==> src/rtl/key_arb_pkg.sv <==
`default_nettype none
// ============================================================================
// key_arb_pkg
// ----------------------------------------------------------------------------
// Shared types and helpers for the key event arbiter.
//   arb_state_t : output slot state (IDLE / OFFER)
//   DROP_W      : width of the saturating drop counter
//   HOLD_W      : width of the per-key auto-repeat hold timer
//   rr_next     : round-robin successor of an index, wrapping at n
// Revision: 1.0 - initial release
// ============================================================================
package key_arb_pkg;

   typedef enum logic [0:0] {
      IDLE  = 1'b0,
      OFFER = 1'b1
   } arb_state_t;

   localparam int DROP_W = 8;
   localparam int HOLD_W = 24;

   // Index following idx in a ring of n entries.
   function automatic int unsigned rr_next(input int unsigned idx, input int unsigned n);
      return (idx + 1 >= n) ? 0 : idx + 1;
   endfunction

endpackage : key_arb_pkg
`default_nettype wire

==> src/rtl/key_repeat_timer.sv <==
`default_nettype none
// ============================================================================
// key_repeat_timer
// ----------------------------------------------------------------------------
// Hold timer for one key. While 'pressed' is high the timer counts held
// cycles; the first repeat fires on the REPEAT_DELAY-th held cycle, later
// repeats every REPEAT_PERIOD held cycles. Releasing the key clears it.
// Only instantiated when KEY_ARB_REPEAT_EN is defined.
//
// Ports:
//   clk          in  system clock
//   reset        in  asynchronous active-high reset
//   pressed      in  key level, high while held
//   repeat_pulse out one-cycle repeat event (combinational from pressed)
// Revision: 1.0 - initial release
// ============================================================================
module key_repeat_timer
   import key_arb_pkg::*;
#(
   parameter int unsigned REPEAT_DELAY  = 12_500_000,
   parameter int unsigned REPEAT_PERIOD = 2_500_000
) (
   input  logic clk,
   input  logic reset,
   input  logic pressed,
   output logic repeat_pulse
);

   logic [HOLD_W-1:0] hold_cnt;
   logic              in_period;   // first repeat already issued in this hold
   logic [HOLD_W-1:0] limit;

   // hold_cnt equals (held cycles - 1) in the current interval, so comparing
   // against interval-1 fires exactly on the interval-th held cycle.
   assign limit        = in_period ? HOLD_W'(REPEAT_PERIOD - 1) : HOLD_W'(REPEAT_DELAY - 1);
   assign repeat_pulse = pressed && (hold_cnt == limit);

   always_ff @(posedge clk or posedge reset) begin
      if (reset) begin
         hold_cnt  <= '0;
         in_period <= 1'b0;
      end else if (!pressed) begin
         hold_cnt  <= '0;
         in_period <= 1'b0;
      end else if (repeat_pulse) begin
         hold_cnt  <= '0;
         in_period <= 1'b1;
      end else begin
         hold_cnt  <= hold_cnt + HOLD_W'(1);
      end
   end

endmodule : key_repeat_timer
`default_nettype wire

==> src/rtl/key_event_arbiter.sv <==
`default_nettype none
// ============================================================================
// key_event_arbiter
// ----------------------------------------------------------------------------
// Queues one-cycle key pulses per key in saturating pending counters and
// serialises them round-robin onto a single valid/ready event channel.
// Events arriving at a full counter are dropped and counted.
// Optional feature macro: KEY_ARB_REPEAT_EN (per-key auto-repeat timers).
//
// Ports:
//   clk          in  system clock, rising edge
//   reset        in  asynchronous active-high reset
//   key_pulse    in  [NUM_KEYS] one-cycle press pulse per key
//   key_pressed  in  [NUM_KEYS] key held level (auto-repeat only)
//   evt_ready    in  consumer accepts the offered event
//   evt_valid    out event offered (registered)
//   evt_id       out index of offered key (registered)
//   drop_cnt     out saturating count of dropped events
//   pending_any  out any pending counter non-zero (registered from counters)
// Revision: 1.0 - initial release
// ============================================================================
module key_event_arbiter
   import key_arb_pkg::*;
#(
   parameter int          NUM_KEYS      = 4,
   parameter int          PEND_W        = 2,
   parameter int unsigned REPEAT_DELAY  = 12_500_000,
   parameter int unsigned REPEAT_PERIOD = 2_500_000
) (
   input  logic                        clk,
   input  logic                        reset,
   input  logic [NUM_KEYS-1:0]         key_pulse,
   input  logic [NUM_KEYS-1:0]         key_pressed,
   input  logic                        evt_ready,
   output logic                        evt_valid,
   output logic [$clog2(NUM_KEYS)-1:0] evt_id,
   output logic [DROP_W-1:0]           drop_cnt,
   output logic                        pending_any
);

   localparam int ID_W = $clog2(NUM_KEYS);
   localparam logic [PEND_W-1:0] PEND_MAX = '1;

   arb_state_t          state;
   logic [PEND_W-1:0]   pend [NUM_KEYS];
   logic [ID_W-1:0]     rr_ptr;

   logic [NUM_KEYS-1:0] key_evt;     // pulse and repeat merged: one event per cycle
   logic [NUM_KEYS-1:0] nz;          // per-key pending counter non-zero
   logic [NUM_KEYS-1:0] load_vec;    // key k moves into the output slot this cycle
   logic [NUM_KEYS-1:0] drop_vec;    // key k event lost on a full counter
   logic                load;
   logic                grant_found;
   logic [ID_W-1:0]     grant_idx;
   logic [ID_W-1:0]     cand;

   // ------------------------------------------------------------------
   // Event sources
   // ------------------------------------------------------------------
`ifdef KEY_ARB_REPEAT_EN
   logic [NUM_KEYS-1:0] rep_pulse;

   for (genvar k = 0; k < NUM_KEYS; k++) begin : g_rep
      key_repeat_timer #(
         .REPEAT_DELAY  (REPEAT_DELAY),
         .REPEAT_PERIOD (REPEAT_PERIOD)
      ) u_timer (
         .clk          (clk),
         .reset        (reset),
         .pressed      (key_pressed[k]),
         .repeat_pulse (rep_pulse[k])
      );
   end

   assign key_evt = key_pulse | rep_pulse;
`else
   // Held level and repeat timing have no function without the timers.
   logic unused_cfg;
   assign unused_cfg = ^{key_pressed, REPEAT_DELAY, REPEAT_PERIOD};
   assign key_evt    = key_pulse;
`endif

   // ------------------------------------------------------------------
   // Round-robin grant from registered counters
   // ------------------------------------------------------------------
   assign evt_valid = (state == OFFER);
   assign load      = !evt_valid || evt_ready;

   always_comb begin
      for (int k = 0; k < NUM_KEYS; k++) begin
         nz[k] = (pend[k] != '0);
      end
   end

   always_comb begin
      grant_found = 1'b0;
      grant_idx   = '0;
      cand        = rr_ptr;
      for (int i = 0; i < NUM_KEYS; i++) begin
         if (!grant_found && nz[cand]) begin
            grant_found = 1'b1;
            grant_idx   = cand;
         end
         cand = ID_W'(rr_next(32'(cand), NUM_KEYS));
      end
   end

   always_comb begin
      for (int k = 0; k < NUM_KEYS; k++) begin
         load_vec[k] = load && grant_found && (grant_idx == ID_W'(k));
         drop_vec[k] = key_evt[k] && !load_vec[k] && (pend[k] == PEND_MAX);
      end
   end

   // ------------------------------------------------------------------
   // Pending counters
   // ------------------------------------------------------------------
   always_ff @(posedge clk or posedge reset) begin
      if (reset) begin
         for (int k = 0; k < NUM_KEYS; k++) begin
            pend[k] <= '0;
         end
      end else begin
         for (int k = 0; k < NUM_KEYS; k++) begin
            if (key_evt[k] && !load_vec[k]) begin
               if (pend[k] != PEND_MAX) begin
                  pend[k] <= pend[k] + PEND_W'(1);
               end
            end else if (!key_evt[k] && load_vec[k]) begin
               pend[k] <= pend[k] - PEND_W'(1);
            end
         end
      end
   end

   // ------------------------------------------------------------------
   // Output slot, round-robin pointer, status
   // ------------------------------------------------------------------
   always_ff @(posedge clk or posedge reset) begin
      if (reset) begin
         state  <= IDLE;
         evt_id <= '0;
         rr_ptr <= '0;
      end else if (load) begin
         if (grant_found) begin
            state  <= OFFER;
            evt_id <= grant_idx;
            rr_ptr <= ID_W'(rr_next(32'(grant_idx), NUM_KEYS));
         end else begin
            // Either already idle, or the last offer was just accepted.
            state  <= IDLE;
         end
      end
   end

   always_ff @(posedge clk or posedge reset) begin
      if (reset) begin
         drop_cnt    <= '0;
         pending_any <= 1'b0;
      end else begin
         pending_any <= |nz;
         if ((|drop_vec) && (drop_cnt != '1)) begin
            drop_cnt <= drop_cnt + DROP_W'(1);
         end
      end
   end

endmodule : key_event_arbiter
`default_nettype wire

==> config.mk <==
export PLATFORM = asap7
export DESIGN_NAME = key_event_arbiter
export DESIGN_NICKNAME = d
export VERILOG_FILES = /design/src/rtl/key_arb_pkg.sv /design/src/rtl/key_repeat_timer.sv /design/src/rtl/key_event_arbiter.sv
export SDC_FILE = /design/constraint.sdc
export NUM_CORES = 1
export LEC_CHECK = 0
export BUFFER_PORTS_ARGS = -buffer_cell BUFx2_ASAP7_75t_R
export CAP_MARGIN = 20
export CELL_PAD_IN_SITES_DETAIL_PLACEMENT = 0
export CELL_PAD_IN_SITES_GLOBAL_PLACEMENT = 1
export CORE_UTILIZATION = 45
export CORNER = TC
export DETAILED_ROUTE_END_ITERATION = 10
export GPL_TIMING_DRIVEN = 0
export PLACE_DENSITY = 0.86
export REMOVE_ABC_BUFFERS = 1
export SETUP_SLACK_MARGIN = 15.0
export SLEW_MARGIN = 25
export SYNTH_ARGS = -nofsm -noshare
export SYNTH_HDL_FRONTEND = slang
export SYNTH_SLANG_ARGS = --single-unit
==> constraint.sdc <==
# times in ps, capacitances in fF
create_clock -name clk -period 450 [get_ports clk]
set_clock_uncertainty 5 [all_clocks]
set_input_delay 22.5 -clock clk [delete_from_list [all_inputs] [get_ports clk]]
set_output_delay 22.5 -clock clk [all_outputs]
set_load 5 [all_outputs]
# Word level (Yosys, flattened, before mapping)
# Cells that the tools add are included.
# classes
add_sub_neg	13
order_cmp	8
n_eq_ne	16
mux	33
reduce_logical	50
# ops
cell	count
$mux 2	20
$logic_and 1x1->1	21
$reduce_bool 2->1	8
$add 2x1->3 const B	4
$eq 2x2->1 const B	6
$ge 3x3->1 const B	4
$logic_not 1->1	12
$lt 2x3->1 const B	4
$reduce_and 2->1	5
$mux 1	9
$add 2x1->2 const B	4
$add 8x1->8 const B	1
$bmux 1 s2	4
$ne 2x1->1 const B	4
$ne 2x2->1 const B	4
$ne 8x8->1 const B	1
$reduce_or 4->1	2
$sub 2x1->2 const B	4
$eq 2x1->1 const B	1
$logic_not 2->1	1
$logic_or 1x1->1	1
# totals
register_bits	22
input_bits	11
out_inout_bits	12
elab_cells	129

# Depth between registers and ports, before layout
# Gate-level depths: netlist (run 1).
# logic_depth
ltp_word	20
mapped_depth	9
depth_no_buf	7

# Worst setup path before layout (run 1)
# Ideal clock, no wire load.
# synth_timing
path_kind	register -> register
startpoint	register pend[1] (netlist name)
endpoint	register drop_cnt[2]
setup_ps	27.9
arrival_time_ps	333.3
required_ps	417.1
setup_slack_ps	83.8
stages_incl_launch_ff	9
path_buffers	1
synth_period_minus_slack_ps	366.2
path_cell_list	DFFASRHQNx1 -> AND4x2 -> AO21x1 -> BUFx6f -> OR4x1 -> OA211x2 -> AOI211x1 -> AO21x1 -> XNOR2x1
# synth_via
elab_chain_len	20
word_cells_on_any_way	47
classes_between	eq/ne (4); mux (16); reduce/logical (27)
# synth_rtl
element	line	rtl
start: declaration	key_event_arbiter.sv:45	logic [PEND_W-1:0] pend [NUM_KEYS];
start signal: indexed assignment	key_event_arbiter.sv:127	pend[k] <= pend[k] + PEND_W'(1);
start signal: indexed assignment	key_event_arbiter.sv:130	pend[k] <= pend[k] - PEND_W'(1);
$reduce_bool 2->1	key_event_arbiter.sv:91	nz[k] = (pend[k] != '0);
$bmux 1 s2	key_event_arbiter.sv:100	if (!grant_found && nz[cand]) begin
$mux 1 (not written as such)	key_event_arbiter.sv:100	
$mux 1	key_event_arbiter.sv:100	
$logic_not 1->1	key_event_arbiter.sv:100	
$logic_and 1x1->1	key_event_arbiter.sv:100	
$mux 1	key_event_arbiter.sv:100	
$logic_not 1->1	key_event_arbiter.sv:100	
[3 not listed]	--	
$logic_and 1x1->1	key_event_arbiter.sv:100	
$mux 2 or $mux 1 (tied branches)	key_event_arbiter.sv:100	
$eq 2x1->1, or another cell as far along	key_event_arbiter.sv:110	load_vec[k] = load && grant_found && (grant_idx == ID_W'(k));
$logic_and 1x1->1	key_event_arbiter.sv:110	
$logic_not 1->1	key_event_arbiter.sv:111	drop_vec[k] = key_evt[k] && !load_vec[k] && (pend[k] == PEND_MAX);
$logic_and 1x1->1 (2 in series)	key_event_arbiter.sv:111	
$reduce_or 4->1 (*)	key_event_arbiter.sv:162	if ((|drop_vec) && (drop_cnt != '1)) begin
$logic_and 1x1->1 (*)	key_event_arbiter.sv:162	
end signal: assignment	key_event_arbiter.sv:163	drop_cnt <= drop_cnt + DROP_W'(1);
end: declaration	key_event_arbiter.sv:37	output logic [DROP_W-1:0] drop_cnt,
# Every way passes the cells marked *; elsewhere a longest branch is shown, timed or not. The select of a mux whose other input is x is not followed.
# A chain may end at the register's enable or synchronous reset.

# Worst setup path in the final report (run 1)
# layout_timing
startpoint	register pend[4] (netlist name)
endpoint	register drop_cnt[1]
# Same word-level chain as after synthesis.

==> qor.yml, run 1 <==
clock_network:
  cts_tree: "done"
  clk-insertion-delay-late_ps: 49
  clock_path_buffers: 2
  numClockSinks: 22
  h-tree-depth: 1
  cts_buffers: 3
  clk_pin_slew_ps: 40
  clock-root-buffer: "BUFx2_ASAP7_75t_R"
sta:
  max_slew_margin_pct: 41.7
  finalHoldViolations: 0
  timing.final.crit_period_ps: 410
  clock.fmax_ghz: 2.44
  setup_ws_ps: 39.9
  final.period_utilization_pct: 91.1
  finalSetupViolCount: 0
  fin_worst_hold_slack_ps: 2.45
  worst_max_slew_pin_slew_ps: 187
  final_max_slew_viol_count: 0
  finalSetupTns_ps: 0
  setup_repair_after_global_routing_missed_its_margin: "false"
die:
  placementRows: 26
  core-area_sq_um: 50.0
  fp.dieH_um: 9.20
  io_pins: 23
  floorplan.initialDensity_pct: 46.6
  die_footprint_sq_um: 84.6
  chipWidth_um: 9.20
detailed_routing:
  num_vias: 1624
  remaining_drc_errors: 0
  wl_per_cell_um: 1.42
  drt.antenna.violating_nets: 0
  vias_per_cell: 6.17
  routed_wl_um: 373
  drt-pass1-iter-count: 2
  drt_iter0_drc: 23
power:
  irDropWorstVdd_v: 0.00244
  power-per-cell-area_mw_per_mm2: 12200
  cellLeakagePower_nw: 17.8
  overall_power_consumption_uw: 319
placed_design:
  place_congestion: 0.519
  dp.final_hpwl_um: 288
  place.port_buffers: 18
  postPlaceCellArea_sq_um: 25.7
  place_ws_ps: 42.8
  placedCellCount: 256
hold_path:
  holdCritPathClass: "primary input to flip-flop"
grt:
  grtUsageTotal_pct: 5.71
  grt_first_pass_wirelength_um: 652
  via_count_of_the_first_global_routing_pass: 1501
  grt_remaining_overflow: 0
  grt_max_degree: 23
critical_path:
  cp_slowest_stage_delay_ps: 99
  crit_path_cell_trace: "AND4x2 -> AO21x1 -> OR4x1 -> OA211x2 -> AOI211x1 -> AO21x1 -> OA211x2"
  start_to_end_type_of_the_worst_setup_path: "flip-flop to flip-flop"
  cp.arrival_ps: 438
  cp_data_required_time_ps: 478
  crit_path_top_delay_cell: "DFFASRHQNx1_ASAP7_75t_R"
  worstPathMaxFanout: 8
  critical_path.startpoint_type: "flip-flop"
  critPathCaptureType: "flip-flop"
cells_and_area:
  layout_cell_share_with_drive_strength_beyond_1_pct: 27.5
  final-instance-count-excl-fill: 263
  insertedDiodeCount: 0
  layout.filler_cells: 306
  regArea_sq_um: 8.34
  multi_input_comb_area_sq_um: 12.5
  finalInstanceArea_sq_um: 26.2
  area.growth.synth_to_final_pct: 12.5
  postLayoutCoreUtil_pct: 52.4
  finalNetCount: 223
yosys:
  yosysWarnings: 1
  post_synth_instance_area_sq_um: 23.3
  synthesis.instances: 176
  fraction_of_post_synthesis_cell_area_in_the_top_cell_type_by_area_pct: 35.8
  yosys_register_bits: 22
  post-synth-top-count-cell: "INVx1_ASAP7_75t_R"
  seq_area_frac_synth_pct: 35.8
  synth_area_leaders: "DFFASRHQNx1_ASAP7_75t_R 36%, AO21x1_ASAP7_75t_R 5.6%, INVx1_ASAP7_75t_R 4.7%, AOI21x1_ASAP7_75t_R 4.0%, AND2x2_ASAP7_75t_R 3.8%"
  most_common_library_cells_after_synthesis: "25 x INVx1_ASAP7_75t_R, 22 x DFFASRHQNx1_ASAP7_75t_R, 15 x AO21x1_ASAP7_75t_R"
  synth-main-ff-cell: "DFFASRHQNx1_ASAP7_75t_R"
  synth_top_cell_by_area: "DFFASRHQNx1_ASAP7_75t_R"
  post_synth_num_cell_types: 34
  synth-async-reset-ratio_pct: 100
  postSynthAreaPerCell_sq_um: 0.133
run:
  maxCapViolations: 0
outcome:
  run_status: "finished clean"
sequential cells by signal (all words and copies together) (netlist names):
signal       cells
drop_cnt         8
evt_id           2
evt_valid        1
pend             8
pending_any      1
rr_ptr           2
critical path, delay by kind of cell (launching register included):
family / cells / cell delay [ps]
simple gates: 2 / 89
flops: 1 / 99
compound gates: 5 / 198
metal layers:
metal  up-vias  global-route usage, %  wire length [um]
M7           -                      0                 0
M6           0                      0                 0
M5           0                   1.94                10
M4          13                  0.951                20
M3          53                   11.2               188
M2         908                   13.7               154
M1         650                      -                 -
what timing repair did:
item	4_1_cts	5_1_grt
hold buffers	3	0
hold endpoints to repair	3	0
resized for setup	0	0
setup buffers	0	0
where the power goes:
group | leakage, nW | internal (mW) | switching, mW
sequential | 4.25 | 0.0845 | 0.0337
clock | 0.281 | 0.00788 | 0.0183
combinational | 13.2 | 0.0786 | 0.0964
total | 17.8 | 0.171 | 0.148
path summary, 6_finish.rpt:
kind                         startpoint     endpoint  slack (ps)  cells after the start
min in group asynchronous         reset  drop_cnt[6]           8                      2
hold reg to reg             drop_cnt[7]  drop_cnt[7]          52                      1
max in group asynchronous         reset      pend[1]         399                      2
hold / removal             key_pulse[2]      pend[3]           2                      4
setup reg to reg                pend[4]  drop_cnt[1]          40                      7
setup / recovery                pend[4]  drop_cnt[1]          40                      7
cell families after synthesis:
group           count (synthesis)  synth area share, %
compound gates                 53                 27.1
flops                          22                 35.8
simple gates                   59                 23.4
xor+xnor                        4                 2.88
other cells                     1                0.188
buf+inv                        37                 10.7
layout make-up:
type | instances | area share, %
Inverter | 26 | 4.39
Multi-Input combinational cell | 116 | 47.4
Clock buffer | 3 | 0.833
Tie cell | 22 | 3.67
Timing Repair Buffer | 21 | 5.83
Tap cell | 52 | 5.78
Sequential cell | 22 | 31.8
Clock inverter | 1 | 0.278
cell usage in the layout, fill, tap and decap left out, drive strengths merged, types with 5 or more instances in the layout:
master     synthesis  final
INV               26     27
BUF               11     24
DFFASRHQN         22     22
TIEHI              1     22
AO21              15     15
NAND2             10     10
AND2              10     10
AND3              10     10
OR3                8      8
AOI21              8      8
OAI21              7      7
AND4               7      7
NOR2               6      6
OA21               5      5
AOI22              5      5
No activity file was read; power rests on OpenSTA's default activity.
==> run 2, diff against run 1 <==
- REMOVE_ABC_BUFFERS: 1 -> default
==> run 2 against run 1 <==
Design area increased by 5.1%; first-iteration DRC count increased by 91%; worst setup slack improved by 18 ps; via count increased by 4.0%; power increased by 6.2%; global-route usage decreased by 0.086 points; core utilization increased by 2.7 points; combinational power increased by 22%; critical path depth increased by 1; critical path type unchanged; largest cell class unchanged.
==> qor.yml, run 2 (synthesized netlist as in run 1, its figures left out) <==
grt:
  m4_usage_pct: 1.14
  grt_first_pass_wirelength_um: 637
  grt_remaining_overflow: 0
  use_m3_pct: 11.3
  via_count_of_the_first_global_routing_pass: 1451
  grtUsageTotal_pct: 5.62
  grt_most_used_layer: "M2"
  grt_max_degree: 23
  m2_usage_pct: 13.5
sta:
  finalSetupViolCount: 0
  clock.fmax_ghz: 2.55
  timing.final.crit_period_ps: 392
  final_max_slew_viol_count: 0
  max_slew_margin_pct: 40.3
  finalHoldViolations: 0
  setup_ws_ps: 57.9
  finalSetupTns_ps: 0
  final.period_utilization_pct: 87.1
  setup_repair_after_global_routing_missed_its_margin: "false"
  worst_max_slew_pin_slew_ps: 191
cells_and_area:
  area.growth.synth_to_final_pct: 18.3
  insertedDiodeCount: 0
  layout_cell_share_with_drive_strength_beyond_1_pct: 31.1
  regArea_sq_um: 8.34
  finalNetCount: 234
  most-common-layout-cells: "25 x INVx1_ASAP7_75t_R, 24 x BUFx2_ASAP7_75t_R, 22 x DFFASRHQNx1_ASAP7_75t_R, 22 x TIEHIx1_ASAP7_75t_R, 15 x AO21x1_ASAP7_75t_R"
  multi_input_comb_area_sq_um: 12.5
  reg_top3: "drop_cnt x8, pend x8"
  layout.filler_cells: 312
  finalInstanceArea_sq_um: 27.6
  final-instance-count-excl-fill: 274
  mostFrequentLayoutCell: "INVx1_ASAP7_75t_R"
power:
  switching_share_pct: 45.1
  overall_power_consumption_uw: 339
  power.internal_uw: 186
  irDropWorstVdd_v: 0.00251
  comb_power_share_pct: 62.9
  cellLeakagePower_nw: 20.0
  clock_group_share_of_total_power_pct: 7.9
  register_share_of_total_power_pct: 29.2
  power-per-cell-area_mw_per_mm2: 12300
  p_sw_uw: 153
placed_design:
  place.port_buffers: 18
  place_ws_ps: 61.0
  place_congestion: 0.529
  placedCellCount: 267
  postPlaceCellArea_sq_um: 27.1
  dp.final_hpwl_um: 291
detailed_routing:
  wl_per_cell_um: 1.39
  drt_iter0_drc: 44
  num_vias: 1689
  routed_wl_um: 382
  remaining_drc_errors: 0
  drt-pass1-iter-count: 2
  drt.antenna.violating_nets: 0
  vias_per_cell: 6.16
hold_path:
  holdCritPathClass: "primary input to flip-flop"
die:
  fp.dieH_um: 9.20
  placementRows: 26
  die_footprint_sq_um: 84.6
  floorplan.initialDensity_pct: 46.6
  core-area_sq_um: 50.0
  chipWidth_um: 9.20
  io_pins: 23
run:
  maxCapViolations: 0
clock_network:
  post_cts_resized: 0
  h-tree-depth: 1
  clk_pin_slew_ps: 40
  numClockSinks: 22
  cts_buffers: 3
  clock-root-buffer: "BUFx2_ASAP7_75t_R"
  clock_path_buffers: 2
  clk-insertion-delay-late_ps: 49
  cts_tree: "done"
critical_path:
  critical_path.startpoint_type: "flip-flop"
  cp.arrival_ps: 419
  critPathCaptureType: "flip-flop"
  start_to_end_type_of_the_worst_setup_path: "flip-flop to flip-flop"
  worstPathMaxFanout: 8
  cp_data_required_time_ps: 477
outcome:
  run_status: "finished clean"
-- run 2: final cells by class --
class | instances | share of cell area (%)
multi-input combinational | 116 | 45.1
sequential | 22 | 30.2
timing repair buffer | 21 | 5.55
tap | 52 | 5.50
buffer | 11 | 4.86
inverter | 26 | 4.18
tie | 22 | 3.49
clock buffer | 3 | 0.793
clock inverter | 1 | 0.264
-- run 2: routing by layer --
metal | up-vias | share of wire (%) | wire [um]
M6 | 0 | 0 | 0
M5 | 0 | 2.4 | 9
M4 | 15 | 4.5 | 17
M1 | 672 | - | -
M3 | 61 | 48 | 184
M2 | 941 | 45 | 171
M7 | - | 0 | 0
-- run 2: final timing paths --
path	from	endpoint	slack (ps)	cells after the start
worst max-delay path	pend[1]	drop_cnt[2]	58	8
worst min-delay path	key_pulse[2]	pend[3]	1	4
worst max register to register	pend[1]	drop_cnt[2]	58	8
worst min register to register	drop_cnt[7]	drop_cnt[7]	53	1
max in group asynchronous	reset	drop_cnt[1]	398	2
min in group asynchronous	reset	evt_valid	8	2
-- run 2: what timing repair did --
action / in CTS / in global routing
setup buffers: 0 / 0
hold buffers: 3 / 0
endpoints found under the hold margin: 4 / 0
-- run 2: through the flow --
stage | utilization, % | hold slack (ps)
after floorplan | - | 31.2
after global placement | 54.1 | 54.1
after detailed placement | 54.1 | 54.1
after CTS | 55.1 | 0.0623
after global routing | 55.1 | 1.25
final | 55.1 | 1.39
-- run 2: critical path: stages (launching register included) --
cell and delay [ps]:
DFFASRHQNx1_ASAP7_75t_R 87, AND4x2_ASAP7_75t_R 38, AO21x1_ASAP7_75t_R 27, BUFx6f_ASAP7_75t_R 21
OR4x1_ASAP7_75t_R 41, OA211x2_ASAP7_75t_R 37, AOI211x1_ASAP7_75t_R 53, AO21x1_ASAP7_75t_R 39
XNOR2x1_ASAP7_75t_R 24
-- run 2: power by group through the flow --
stage                     logic, mW  clock network [mW]  registers (mW)
after detailed placement      0.213                   0           0.101
after CTS                     0.214              0.0276          0.0990
after global placement        0.212                   0           0.101
after floorplan               0.187                   0          0.0995
final                         0.213              0.0270          0.0990
after global routing          0.223              0.0290           0.100
==> run 3, diff against run 2 <==
- CORE_MARGIN: default -> 1.2
- HOLD_SLACK_MARGIN: default -> 2.0
- TNS_END_PERCENT: default -> 50
==> run 3 against run 2 <==
Critical path depth unchanged; worst setup slack worse by 3.2 ps; routed wire length grew 0.26%; sequential power is essentially flat; design area grew 0.26%; largest cell class unchanged.
==> qor.yml, run 3 (synthesized netlist as in run 1, its figures left out) <==
detailed_routing:
  route.layer.m2.wl_um: 172
  drt.antenna.violating_nets: 0
  vias_per_cell: 6.00
  route.m4.wl_um: 22
  m3_length_um: 179
  drt_iter0_drc: 40
  routed_wl_um: 383
  remaining_drc_errors: 0
  drt-pass1-iter-count: 2
  wl_per_cell_um: 1.39
  highest_layer: "M5"
  num_vias: 1649
clock_network:
  clk-insertion-delay-late_ps: 50
  cts_tree: "done"
  cts_buffers: 3
  numClockSinks: 22
  post_cts_resized: 0
  clk_pin_slew_ps: 42
  h-tree-depth: 1
  ctsHoldBuffers: 4
  clock_path_buffers: 2
  post-cts-setup-buffer-count: 0
  clock-root-buffer: "BUFx2_ASAP7_75t_R"
critical_path:
  cp_data_required_time_ps: 482
  worstPathMaxFanout: 8
  critical_path.startpoint_type: "flip-flop"
  regToRegSetupSlack_ps: 55
  start_to_end_type_of_the_worst_setup_path: "flip-flop to flip-flop"
  worstReg2RegEnd: "drop_cnt[1]"
  critPathCaptureType: "flip-flop"
  cp.arrival_ps: 428
  reg_to_reg_critical_path_startpoint: "pend[1]"
  r2r_cells: 8
hold_path:
  min-delay-start: "key_pulse[1]"
  holdPathStages: 5
  holdCritPathClass: "primary input to flip-flop"
  timing.hold.worst_endpoint: "pend[4]"
cells_and_area:
  reg_top3: "drop_cnt x8, pend x8"
  postLayoutCoreUtil_pct: 55.3
  final-instance-count-excl-fill: 275
  finalNetCount: 235
  layout_cell_share_with_drive_strength_beyond_1_pct: 31.4
  finalInstanceArea_sq_um: 27.7
  insertedDiodeCount: 0
  most-common-layout-cells: "25 x INVx1_ASAP7_75t_R, 25 x BUFx2_ASAP7_75t_R, 22 x DFFASRHQNx1_ASAP7_75t_R, 22 x TIEHIx1_ASAP7_75t_R, 15 x AO21x1_ASAP7_75t_R"
  layout.filler_cells: 281
  area.growth.synth_to_final_pct: 18.6
grt:
  via_count_of_the_first_global_routing_pass: 1464
  grtUsageTotal_pct: 5.50
  grt_first_pass_wirelength_um: 657
  grt_max_degree: 23
  grt_remaining_overflow: 0
die:
  die_footprint_sq_um: 92.2
  fp.dieH_um: 9.60
  placementRows: 26
  io_pins: 23
  floorplan.initialDensity_pct: 46.6
  core-area_sq_um: 50.0
  chipWidth_um: 9.60
outcome:
  run_status: "finished clean"
sta:
  finalSetupViolCount: 0
  timing.final.crit_period_ps: 395
  max_slew_margin_pct: 40.4
  final.period_utilization_pct: 87.8
  setup_repair_after_global_routing_missed_its_margin: "false"
  final_max_slew_viol_count: 0
  finalSetupTns_ps: 0
  clock.fmax_ghz: 2.53
  finalHoldViolations: 0
  worst_max_slew_pin_slew_ps: 191
run:
  maxCapViolations: 0
placed_design:
  place_congestion: 0.513
  place.port_buffers: 18
  postPlaceCellArea_sq_um: 27.1
  placedCellCount: 267
  dp.final_hpwl_um: 297
power:
  cellLeakagePower_nw: 20.1
  irDropWorstVdd_v: 0.00252
  power-per-cell-area_mw_per_mm2: 12300
==> run 3: cell types whose count changed in the layout (fill, tap and decap cells not counted), sizes merged <==
cell / before / now
BUF: 35 / 36
==> run 3: layout make-up <==
class                   instances  area [sq um]  area share [%]
multi-input cells             116          12.5            45.0
flip-flops and latches         22          8.34            30.2
repair buffers                 22          1.60            5.80
well taps                      52          1.52            5.48
plain buffers                  11          1.34            4.85
inverters                      26          1.15            4.16
tie cells                      22         0.962            3.48
clock buffers                   3         0.219           0.791
clock inverters                 1        0.0729           0.264
==> run 3: report_power, final <==
part / switching [mW] / internal [mW] / leakage, nW
Clock: 0.0191 / 0.00788 / 0.281
Combinational: 0.119 / 0.0941 / 15.5
Sequential: 0.0146 / 0.0843 / 4.25
==> run 3: per-stage QoR <==
stage,worst slack [ps],hold slack [ps],power (mW)
global route,43.1,5.03,0.354
detailed placement,59.4,54.0,0.314
global placement,63.1,54.0,0.313
CTS,56.3,4.08,0.340
finish,54.7,4.64,0.339
floorplan,83.8,31.2,0.286
==> run 3: worst max-delay path by stage <==
stage,startpoint,to,slack [ps],cells past startpoint
2_1_floorplan,pend[1],drop_cnt[2],84,8
3_3_place_gp,pend[1],drop_cnt[1],63,8
3_5_place_dp,pend[1],drop_cnt[1],59,8
4_1_cts,pend[1],drop_cnt[1],56,8
5_1_grt,pend[1],drop_cnt[1],43,8
6_report,pend[1],drop_cnt[1],55,8
==> run 3: metal layers <==
metal	global-route usage (%)	vias up
M6	0	0
M4	1.59	15
M7	0	-
M5	1.13	0
M3	10.4	55
M1	-	673
M2	13.7	906
==> run 3: worst max-delay path: stages (launching register included) <==
cell	delay [ps]
DFFASRHQNx1_ASAP7_75t_R	86
AND4x2_ASAP7_75t_R	38
AO21x1_ASAP7_75t_R	27
BUFx6f_ASAP7_75t_R	21
OR4x1_ASAP7_75t_R	41
OA211x2_ASAP7_75t_R	37
AOI211x1_ASAP7_75t_R	55
AO21x1_ASAP7_75t_R	40
OA211x2_ASAP7_75t_R	30
